$ cat src/rtl/toggle_gen_pkg.sv
// Shared encodings for the toggle pattern generator: pattern modes and FSM states.
package toggle_gen_pkg;

  typedef enum logic [1:0] {
    MODE_ALL    = 2'd0,
    MODE_WALK   = 2'd1,
    MODE_CHECK  = 2'd2,
    MODE_SINGLE = 2'd3
  } mode_e;

  typedef enum logic [1:0] {
    IDLE = 2'd0,
    RUN  = 2'd1,
    DONE = 2'd2
  } state_e;

endpackage

$ cat src/rtl/toggle_interval_timer.sv
// Interval down-counter: load has priority, enable decrements, expired flags a zero count.
module toggle_interval_timer #(
  parameter int CNT_W = 16
) (
  input  logic             clk,
  input  logic             reset,
  input  logic             load,
  input  logic [CNT_W-1:0] load_value,
  input  logic             enable,
  output logic             expired
);

  logic [CNT_W-1:0] count;

  // Decrement stops at zero so an idle enable can never wrap the counter.
  always_ff @(posedge clk or posedge reset) begin
    if (reset) begin
      count <= '0;
    end else if (load) begin
      count <= load_value;
    end else if (enable && (count != '0)) begin
      count <= count - 1'b1;
    end
  end

  assign expired = (count == '0);

endmodule

$ cat src/rtl/toggle_pattern_generator.sv
// Generates timed toggle sequences on pattern_out to exercise a downstream toggle detector.
module toggle_pattern_generator
  import toggle_gen_pkg::*;
#(
  parameter int WIDTH = 8,
  parameter int CNT_W = 16
) (
  input  logic             clk,
  input  logic             reset,
  input  logic             start,
  input  logic             stop,
  input  logic [1:0]       mode,
  input  logic [CNT_W-1:0] interval,
  input  logic [CNT_W-1:0] num_toggles,
  output logic [WIDTH-1:0] pattern_out,
  output logic             toggle_strobe,
  output logic [CNT_W-1:0] toggle_count,
  output logic             busy,
  output logic             done
);

  state_e           state;
  state_e           next_state;
  mode_e            mode_q;
  logic [CNT_W-1:0] reload_q;
  logic [CNT_W-1:0] num_q;
  logic [CNT_W-1:0] first_reload;
  logic [CNT_W-1:0] timer_value;
  logic             launch;
  logic             evt;
  logic             expired;
  logic             timer_load;
  logic             timer_en;

  function automatic logic [WIDTH-1:0] seed_of(input mode_e m);
    logic [WIDTH-1:0] s;
    s = '0;
    case (m)
      MODE_WALK:  s[0] = 1'b1;
      MODE_CHECK: for (int i = 0; i < WIDTH; i += 2) s[i] = 1'b1;
      default:    s = '0;
    endcase
    return s;
  endfunction

  // Rotation written as two shifts so it also holds for a 1-bit bus.
  function automatic logic [WIDTH-1:0] next_of(input logic [WIDTH-1:0] p, input mode_e m);
    logic [WIDTH-1:0] n;
    case (m)
      MODE_WALK:   n = (p << 1) | (p >> (WIDTH - 1));
      MODE_SINGLE: n = p ^ WIDTH'(1);
      default:     n = ~p;
    endcase
    return n;
  endfunction

  assign first_reload = (interval == '0) ? '0 : interval - 1'b1;
  assign launch       = (state == IDLE) && start;

  // Stop outranks completion and timer expiry; a reached count ends the run without an event.
  always_comb begin
    next_state = state;
    evt        = 1'b0;
    case (state)
      IDLE: if (start) next_state = RUN;
      RUN: begin
        if (stop) begin
          next_state = IDLE;
        end else if (toggle_count == num_q) begin
          next_state = DONE;
        end else if (expired) begin
          evt = 1'b1;
        end
      end
      DONE:    next_state = IDLE;
      default: next_state = IDLE;
    endcase
  end

  assign timer_load  = launch || evt;
  assign timer_value = launch ? first_reload : reload_q;
  assign timer_en    = (state == RUN) && !evt;

  toggle_interval_timer #(
    .CNT_W(CNT_W)
  ) u_timer (
    .clk        (clk),
    .reset      (reset),
    .load       (timer_load),
    .load_value (timer_value),
    .enable     (timer_en),
    .expired    (expired)
  );

  // Configuration is captured once per sequence; later input changes are ignored.
  always_ff @(posedge clk) begin
    if (launch) begin
      mode_q   <= mode_e'(mode);
      reload_q <= first_reload;
      num_q    <= num_toggles;
    end
  end

  always_ff @(posedge clk or posedge reset) begin
    if (reset) begin
      state <= IDLE;
    end else begin
      state <= next_state;
    end
  end

  always_ff @(posedge clk or posedge reset) begin
    if (reset) begin
      pattern_out   <= '0;
      toggle_count  <= '0;
      toggle_strobe <= 1'b0;
      busy          <= 1'b0;
      done          <= 1'b0;
    end else begin
      if (launch) begin
        pattern_out  <= seed_of(mode_e'(mode));
        toggle_count <= '0;
      end else if (evt) begin
        pattern_out  <= next_of(pattern_out, mode_q);
        toggle_count <= toggle_count + 1'b1;
      end
      toggle_strobe <= evt;
      busy          <= (next_state == RUN);
      done          <= (state == RUN) && (next_state == DONE);
    end
  end

endmodule

$ cat config.mk
export PLATFORM = asap7
export DESIGN_NAME = toggle_pattern_generator
export DESIGN_NICKNAME = d
export VERILOG_FILES = /design/src/rtl/toggle_gen_pkg.sv /design/src/rtl/toggle_interval_timer.sv /design/src/rtl/toggle_pattern_generator.sv
export SDC_FILE = /design/constraint.sdc
export NUM_CORES = 1
export LEC_CHECK = 0
export BUFFER_PORTS_ARGS = -buffer_cell BUFx2_ASAP7_75t_R
export CAP_MARGIN = 20
export CORE_MARGIN = 1.2
export CORE_UTILIZATION = 40
export CORNER = BC
export CTS_CLUSTER_DIAMETER = 15
export CTS_CLUSTER_SIZE = 8
export DETAILED_ROUTE_END_ITERATION = 7
export HOLD_SLACK_MARGIN = 15.0
export SLEW_MARGIN = 20
export SYNTH_ARGS = -nofsm -noshare
export SYNTH_HDL_FRONTEND = slang
export SYNTH_SLANG_ARGS = --single-unit
$ cat constraint.sdc
# times in ps, capacitances in fF
create_clock -name clk -period 365 [get_ports clk]
set_clock_uncertainty 5 [all_clocks]
set_input_delay 73 -clock clk [delete_from_list [all_inputs] [get_ports clk]]
set_output_delay 73 -clock clk [all_outputs]
set_load 5 [all_outputs]
# Word-level counts from Yosys, hierarchy flattened
# Cells that the tools add are included.
# word_totals
reg_bits	79
input_bits	38
output_inout_bits	27
# classes
addsub	3
eq_ne	9
mux	19
n_bitwise	3
reduce_logical	14
# op_table
op	count
16-bit 2-to-1 mux	6
16-bit zero test	2
16-bit by 1-bit subtractor with 16-bit output (second input constant)	2
16-bit by 1-bit adder with 16-bit output (second input constant)	1
16-bit == test	1
8-bit 2-to-1 mux	2
8-bit one-hot mux with 2 select lines	1
16-bit nonzero test	1
2-bit by 1-bit == test with 1-bit output (second input constant)	4
8-bit inverter	1
8-bit by 1-bit bitwise OR with 8-bit output	1
2-bit == test (second input constant)	3
1-bit 2-to-1 mux	6
2-bit 2-to-1 mux	3
1-bit logical AND	4
2-bit one-hot mux with 2 select lines	1
2-bit nonzero test	2
2-bit zero test	1
2-bit != test (second input constant)	1
2-bit AND reduction	1
2-bit OR reduction	1
1-bit zero test	1
1-bit logical OR	1
1-bit inverter	1

# Logic depth before layout (Yosys ltp)
# Gate-level depths: netlist of run 1.
# logic_depth
depth_word	10
depth_mapped	9

# By module
# A second synthesis of run 1 with hierarchy kept.
# hier_totals
hier_cells	491
hier_area_um2	67.053
# by_module_without_submodules
module	instances	cells_each	area_per_inst_um2	seq_area_each_um2
toggle_pattern_generator	1	349	47.997	20.150
toggle_interval_timer	1	142	19.056	6.065

# Worst setup path before layout of run 1
# No wires, ideal clock.
# synth_path
kind	input -> register
start	input interval[4]
end	register u_timer.count[15]
t_arrival_ps	271.7
required_ps	355.2
path_slack_ps	83.5
path_stages	9
path_cell_list	OR5x1 > BUFx3 > OR5x1 > BUFx6f > OR5x1 > OA211x2 > BUFx6f > AO21x1 > AND3x2
# synth_between
elab_chain_len	4
elab_cells_between_ends	5
cone_classes	1 x add/sub; 3 x mux; 1 x reduce/logical
# synth_rtl
item	line_no	rtl
start: declaration	toggle_pattern_generator.sv:13	input logic [CNT_W-1:0] interval,
16-bit by 1-bit subtractor with 16-bit output or 16-bit zero test (tied branches)	toggle_pattern_generator.sv:57	assign first_reload = (interval == '0) ? '0 : interval - 1'b1;
16-bit 2-to-1 mux (*)	toggle_pattern_generator.sv:57	
16-bit 2-to-1 mux (*)	n/a	
via timer_value[15]	toggle_pattern_generator.sv:28	logic [CNT_W-1:0] timer_value;
16-bit 2-to-1 mux (*)	toggle_interval_timer.sv:19	end else if (load) begin
end signal: assignment	toggle_interval_timer.sv:20	count <= load_value;
end signal: assignment	toggle_interval_timer.sv:22	count <= count - 1'b1;
end: declaration	toggle_interval_timer.sv:13	logic [CNT_W-1:0] count;
# The timed path passes the listed nets; every way through them passes the cells marked *.
# A chain may end at the register's enable or synchronous reset.

# Worst setup path after layout of run 1
# layout_path
start	register u_timer.count[0]
end	register toggle_count[7]
# layout_between
elab_chain_len	6
# layout_rtl
item	line_no	rtl
16-bit zero test	toggle_interval_timer.sv:26	assign expired = (count == '0);
1-bit 2-to-1 mux	toggle_pattern_generator.sv:71	end else if (expired) begin
1-bit 2-to-1 mux	toggle_pattern_generator.sv:69	end else if (toggle_count == num_q) begin
1-bit 2-to-1 mux	toggle_pattern_generator.sv:67	if (stop) begin
1-bit 2-to-1 mux	toggle_pattern_generator.sv:64	case (state)
2-bit nonzero test (no source line)	n/a	
end signal: assignment	toggle_pattern_generator.sv:125	toggle_count <= toggle_count + 1'b1;
end: declaration	toggle_pattern_generator.sv:17	output logic [CNT_W-1:0] toggle_count,
# Every way passes these cells.

==> flow_summary.ini, run 1 <==
[status]
run_status = finished clean

[timing]
clock.fmax_mhz = 3530
period_minus_slack_ps = 283
setup-tns-final_ps = 0
setup_viol = 0
slew_violations = 0
setup_slack_ps = 81.5
rsz0062_at_grt = no
post-route-period-util_pct = 77.7
hold_viol_final = 0
max-slew-margin-rel_pct = 47.8
worst_slew_pin_slew_ps = 167

[floorplan]
dieArea_um2 = 230
initial_core_util_pct = 41.5
die_y_um = 15.2
fp.coreArea_um2 = 158
die_x_um = 15.2
io-pin-count = 65
row_count = 46

[layout]
layout.area.seq_um2 = 26.2
final.fill_count = 816
area_growth_pct = 14.8
final_area_um2 = 75.0
mostFrequentLayoutCells = 64 x BUFx2, 53 x INVx1, 43 x DFFASRHQNx1, 43 x TIEHIx1, 42 x AO21x1
nets = 596
n_antenna_cell = 0
multi_input_area_um2 = 34.6
drive_above_1_share_pct = 32.1
final_common_cell = BUFx2

[routing]
drc_errors = 0
vias = 4607
wl_um = 1330
avgRoutedWirePerCell_um = 2.03
first_pass_iters = 4
via_per_inst = 7.03
drt_iter0_markers = 172
drt.antenna.violating_nets = 0

[synth]
synth.ff_latch_count = 77
syn_avg_cell_area_um2 = 0.142
yosysWarnings = 1
synth-main-ff-cell = DFFASRHQNx1
postSynthCellCount = 460
synth_cell_types = 40
async_flop_share_pct = 55.8
ys_seq_area_share_pct = 40.1
netlist_area_um2 = 65.3

[power]
sequentialPowerShare_pct = 41.9
p_leak_nw = 38.3
switching_share_pct = 35.5
power_switching_mw = 0.385
p_comb_share_pct = 35.1
peakVddDrop_mv = 3.64
pwr-share-clk_pct = 23.0
internal_power_mw = 0.699
power_density_mw_per_mm2 = 14400
totalPowerFinal_mw = 1.08

[global_routing]
grt_overflow = 0
grt_pass1_vias = 4175
track_usage_pct = 7.14
grt_pass1_wl_um = 2100
grt_max_degree = 32

[min_path]
min_from = num_toggles[5]
hp-class = in2reg

[setup_path]
r2r-start = u_timer.count[0]
crit_fanout = 9
cp.arrival_ps = 315
worstSetupStartpoint = u_timer.count[0]
end_kind = register
cp-start-kind = register
critPathKind = reg2reg
cp.required_ps = 396

[clocking]
htreeDepth = 3
cts_hold_buf = 0
clock-sinks = 77
postCtsSetupBuffers = 0
cts-resized-gates = 0
clkTransAtPathRegs_ps = 23
cts_tree = done
cts-root-buf = BUFx4
clock_path_buffers = 2
clock_latency_ps = 50
cts_buffers = 9

[place]
hpwlAfterDp_um = 990
gp_routability_congestion = 0.570
post_dp_cell_area_um2 = 72.9
place.port_buffers = 64
dp_slack_ps = 67.1

[run]
cap_viol_max_count = 0
[registers in the layout, summed over array words and instances (netlist names)]
signal,flops
done,1
mode_q,2
num_q,16
pattern_out,8
reload_q,16
state,1
toggle_count,16
toggle_strobe,1
u_timer.count,16
[final cells by class]
class / instances / area share, %
sequential: 77 / 35.0
timing repair buffer: 70 / 6.92
clock inverter: 5 / 0.622
clock buffer: 11 / 2.12
tap: 92 / 3.58
tie: 43 / 2.51
multi-input combinational: 304 / 46.2
inverter: 53 / 3.09
[power by group through the flow]
stage / Sequential (mW) / Combinational [mW] / Clock, mW
finish: 0.454 / 0.380 / 0.250
detailed placement: 0.462 / 0.380 / 0
CTS: 0.454 / 0.381 / 0.253
global placement: 0.463 / 0.377 / 0
global route: 0.459 / 0.397 / 0.262
floorplan: 0.453 / 0.335 / 0
[kinds of logic (layout without fill, tap and decap cells)]
family | count (synthesis) | count (layout) | share of synthesized area, %
xor+xnor | 29 | 29 | 7.12
flops | 77 | 77 | 40.1
buf+inv | 78 | 139 | 6.81
other cells | 1 | 43 | 0.0669
simple gates | 136 | 136 | 19.7
compound gates | 139 | 139 | 26.2
[final timing paths]
| check | end | slack (ps) | cells past startpoint |
|---|---|---|---|
| worst max-delay path | toggle_count[7] | 82 | 7 |
| worst min-delay path | num_q[5] | 28 | 2 |
| worst max register to register | toggle_count[7] | 82 | 7 |
| worst min register to register | reload_q[2] | 28 | 1 |
| max in group asynchronous | u_timer.count[14] | 218 | 3 |
| min in group asynchronous | pattern_out[5] | 58 | 2 |
[metal layers]
metal	vias to the layer above	routed length, um	global-route usage (%)
M2	2557	592	17.8
M5	0	51	2.70
M7	-	0	0
M6	0	0	0
M3	222	581	12.6
M1	1778	-	-
M4	50	103	1.91
[worst max-delay path, stage by stage, from the launching register on]
cell         delay, ps
DFFASRHQNx1         59
AND5x1              42
INVx1               13
OR5x1               39
AOI211x1            41
BUFx3               31
AO31x2              19
AND3x1              17
[cells in the mapped netlist, drive strengths merged, types with 9 or more instances]
cell type | count | area, um2
NOR2 | 28 | 2.45
AND4 | 9 | 0.919
AOI21 | 13 | 1.52
OAI21 | 13 | 1.52
NAND2 | 14 | 1.22
INV | 53 | 2.32
DFFHQN | 34 | 9.91
OR3 | 22 | 1.94
AO21 | 43 | 3.78
BUF | 25 | 2.13
AND2 | 13 | 1.14
AND3 | 24 | 2.11
OA211 | 16 | 1.87
OA21 | 11 | 1.12
DFFASRHQN | 43 | 16.3
XNOR2 | 22 | 3.53
[stage by stage]
step	util [%]	instances	hold slack, ps
floorplan	-	502	27.1
global placement	46.3	639	28.3
detailed placement	46.3	639	28.4
CTS	47.6	655	28.1
global route	47.6	655	24.8
finish	47.6	655	28.4
(Power assumes the default switching activity.)
==> run 2: changes to the inputs <==
Clock period 365 ps to 270 ps, I/O delays scaled along.
==> flow_summary.ini, run 2 (synthesis gave the netlist of run 1 again) <==
[timing]
setup_viol = 0
worst_slew_pin_slew_ps = 107
setup_slack_ps = 14.5
post-route-period-util_pct = 94.6
period_minus_slack_ps = 255
clock.fmax_mhz = 3910
max-slew-margin-rel_pct = 66.6
setup-tns-final_ps = 0
rsz0062_at_grt = no
slew_violations = 0
hold_viol_final = 0

[place]
place.port_buffers = 64
gp_routability_congestion = 0.559
hpwlAfterDp_um = 1070
post_dp_cell_area_um2 = 74.8
dp_slack_ps = 15.2

[setup_path]
crit_fanout = 16
critPathKind = reg2reg
cp.required_ps = 309
cp.arrival_ps = 294
cp-start-kind = register
end_kind = register
cpPeakStageDelay_ps = 50
path_cells = XNOR2x2 > AND4x1 > AND5x2 > AO211x2 > NAND2x1 > AO222x2
r2r_cells = 6
slowest_stage = DFFASRHQNx1

[layout]
drive_above_1_share_pct = 36.3
n_antenna_cell = 0
area_growth_pct = 20.2
finish.utilization_pct = 49.8
mostFrequentLayoutCells = 83 x BUFx2, 53 x INVx1, 43 x DFFASRHQNx1, 43 x TIEHIx1, 42 x AO21x1
final_common_cell = BUFx2
nets = 633
final_area_um2 = 78.5

[clocking]
postCtsSetupBuffers = 0
clkTransAtPathRegs_ps = 21
cts-root-buf = BUFx4
htreeDepth = 3
cts_hold_buf = 17
cts_buffers = 9
cts_tree = done
clock_latency_ps = 50
clock_path_buffers = 2
cts-resized-gates = 0
clock-sinks = 77

[floorplan]
row_count = 46
die_y_um = 15.2
dieArea_um2 = 230
fp.coreArea_um2 = 158
die_x_um = 15.2
io-pin-count = 65
initial_core_util_pct = 41.5

[global_routing]
track_usage_pct = 7.60
grt_pass1_wl_um = 2240
grt_max_degree = 32
grt_pass1_vias = 4477
grt_overflow = 0

[power]
p_leak_nw = 42.0
power_density_mw_per_mm2 = 19600
peakVddDrop_mv = 4.53

[routing]
avgRoutedWirePerCell_um = 2.04
via_per_inst = 7.04
wl_um = 1410
first_pass_iters = 4
drt.antenna.violating_nets = 0
vias = 4871
drt_iter0_markers = 108
drc_errors = 0

[min_path]
hp-class = in2reg
min_path_cells = 3

[run]
cap_viol_max_count = 0

[status]
run_status = finished clean
[run 2: changes by cell type in the layout (fill, tap and decap cells not counted), moves of 2 or more]
cell / before / now
BUFx6f: 0 / 4
INVx4: 2 / 0
BUFx2: 64 / 83
BUFx3: 6 / 21
[run 2: critical path: cells and delay by family (launching register included)]
family | cells | cell delay, ps
xor gates and xnor gates | 1 | 24
and+or+nand+nor | 3 | 89
DFF | 1 | 50
AOI/OAI and AO/OA | 2 | 79
[run 2: routing by layer]
metal  track usage [%]  routed length (um)  part of all wire [%]
M4                1.87                 103                   7.3
M5                2.92                  54                   3.8
M6                   0                   0                     0
M3                14.0                 649                    46
M2                18.4                 604                    43
M7                   0                   0                     0
[run 2: power by group]
| part | internal (mW) | total (mW) | switching (mW) |
|---|---|---|---|
| Combinational | 0.277 | 0.553 | 0.275 |
| Clock | 0.214 | 0.381 | 0.166 |
| Sequential | 0.520 | 0.604 | 0.0840 |
| Total | 1.01 | 1.54 | 0.526 |
[run 2: final timing paths]
path                                endpoint  slack (ps)             from
max                         u_timer.count[5]          15  toggle_count[9]
min                                 num_q[4]          22   num_toggles[4]
max reg2reg                 u_timer.count[5]          15  toggle_count[9]
min reg2reg                      reload_q[7]          28      reload_q[7]
max in group asynchronous  u_timer.count[15]         174            reset
min in group asynchronous     pattern_out[1]          23            reset
[run 2: final cells by class]
class	instances	area [um2]
Fill cell	838	79.1
Timing Repair Buffer	107	8.40
Multi-Input combinational cell	304	34.6
Tie cell	43	1.88
Clock inverter	3	0.262
Sequential cell	77	26.2
Tap cell	92	2.68
Inverter	53	2.32
Clock buffer	13	2.10
[run 2: through the flow]
stage	instances	power (mW)	hold slack, ps
CTS	691	1.54	15.7
detailed placement	658	1.16	28.3
global route	692	1.59	18.9
floorplan	502	1.07	27.1
finish	692	1.54	21.9
global placement	658	1.16	28.2
==> run 3: changes to the inputs <==
Settings changed: CELL_PAD_IN_SITES_DETAIL_PLACEMENT set to 0, CELL_PAD_IN_SITES_GLOBAL_PLACEMENT set to 1, PLACE_DENSITY_LB_ADDON set to 0.1.
==> flow_summary.ini, run 3 (synthesis gave the netlist of run 1 again) <==
[floorplan]
initial_core_util_pct = 41.5
io-pin-count = 65
fp.coreArea_um2 = 158
die_y_um = 15.2
die_x_um = 15.2
dieArea_um2 = 230
row_count = 46

[layout]
final_common_cell = BUFx2
final_area_um2 = 78.6
n_antenna_cell = 0
area_growth_pct = 20.3
final.fill_count = 832
drive_above_1_share_pct = 36.7
mostFrequentLayoutCells = 82 x BUFx2, 53 x INVx1, 43 x DFFASRHQNx1, 43 x TIEHIx1, 42 x AO21x1
nets = 636

[timing]
hold_viol_final = 0
whs_ps = 22.3
post-route-period-util_pct = 94.7
slew_violations = 0
period_minus_slack_ps = 256
max-slew-margin-rel_pct = 66.2
worst_slew_pin_slew_ps = 108
clock.fmax_mhz = 3910
setup_viol = 0
setup-tns-final_ps = 0
rsz0062_at_grt = no

[power]
power_density_mw_per_mm2 = 19300
peakVddDrop_mv = 4.91
totalPowerFinal_mw = 1.52
p_leak_nw = 42.2

[routing]
avgRoutedWirePerCell_um = 2.03
drt_iter0_markers = 142
via_per_inst = 6.78
wl_um = 1410
first_pass_iters = 4
drt.antenna.violating_nets = 0
drc_errors = 0
vias = 4712

[setup_path]
cp.required_ps = 309
end_kind = register
r2r_cells = 6
r2r-start = num_q[9]
r2r-end = u_timer.count[5]
critPathKind = reg2reg
cp-start-kind = register
reg2reg_slack_ps = 14
crit_fanout = 16
cp.arrival_ps = 295

[global_routing]
grt_pass1_vias = 4357
track_usage_pct = 7.75
grt_overflow = 0
use_m2_pct = 19.8
grt_util_m4_pct = 2.46
top_usage_layer = M2
global_route.usage.m3_pct = 13.2
grt_max_degree = 44
grt_pass1_wl_um = 2250

[clocking]
clock_path_buffers = 2
cts_tree = done
clock_latency_ps = 49
cts_buffers = 9
cts-resized-gates = 0
clock-sinks = 77
cts-root-buf = BUFx4
htreeDepth = 3
clkTransAtPathRegs_ps = 21

[place]
post_dp_cell_area_um2 = 75.0
gp_routability_congestion = 0.562
hpwlAfterDp_um = 1080
place.port_buffers = 64

[min_path]
hp-class = in2reg
min_to = num_q[13]
min_from = num_toggles[13]
min_path_cells = 3

[status]
run_status = finished clean

[run]
cap_viol_max_count = 0
==> run 3: cell count changes in the layout (fill, tap and decap cells not counted), sizes merged <==
cell and change:
BUF +2, INV +1
==> run 3: final cells by class <==
cell class | instances | area (um2) | share of cell area (%)
multi-input cells | 304 | 34.6 | 44.1
well taps | 92 | 2.68 | 3.41
repair buffers | 110 | 8.60 | 10.9
clock buffers | 12 | 1.82 | 2.32
inverters | 53 | 2.32 | 2.95
clock inverters | 4 | 0.408 | 0.520
tie cells | 43 | 1.88 | 2.39
flip-flops and latches | 77 | 26.2 | 33.4
==> run 3: per-stage QoR <==
stage	cells	util [%]	setup slack, ps
4_1_cts	695	49.9	13.6
6_report	695	49.9	14.2
5_1_grt	695	49.9	5.99
2_1_floorplan	502	-	7.50
3_3_place_gp	661	47.6	16.8
3_5_place_dp	661	47.6	14.5
==> run 3: critical path, stage by stage (launching register included) <==
cell and delay [ps]:
DFFHQNx1 49, XNOR2x2 25, AND4x1 23, AND5x2 37, AO211x2 43, NAND2x1 29, AO222x2 36
==> run 3: what timing repair did <==
item                                   4_1_cts  5_1_grt
setup endpoints to repair                    0        0
endpoints found under the hold margin       18        0
hold buffers                                18        0
setup buffers                                0        0
==> run 3: power by group <==
part	switching (mW)	internal [mW]	total, mW	leakage [nW]
Clock	0.173	0.190	0.363	1.92
Combinational	0.273	0.277	0.550	30.4
Sequential	0.0848	0.520	0.605	9.93
Total	0.530	0.988	1.52	42.2
==> run 3: routing by layer <==
| metal | up-vias | wire length [um] | part of all wire (%) |
|---|---|---|---|
| M6 | 0 | 0 | 0 |
| M1 | 1858 | - | - |
| M3 | 205 | 600 | 42 |
| M7 | - | 0 | 0 |
| M2 | 2609 | 653 | 46 |
| M5 | 0 | 45 | 3.2 |
| M4 | 40 | 115 | 8.1 |
==> run 3: worst max-delay path by stage <==
stage	startpoint	endpoint	slack [ps]	cells past startpoint
finish	num_q[9]	u_timer.count[5]	14	6
global route	u_timer.count[3]	toggle_count[6]	6	7
CTS	u_timer.count[3]	toggle_count[6]	14	7
detailed placement	interval[0]	u_timer.count[15]	15	7
global placement	interval[0]	u_timer.count[15]	17	7
floorplan	interval[4]	u_timer.count[15]	8	9
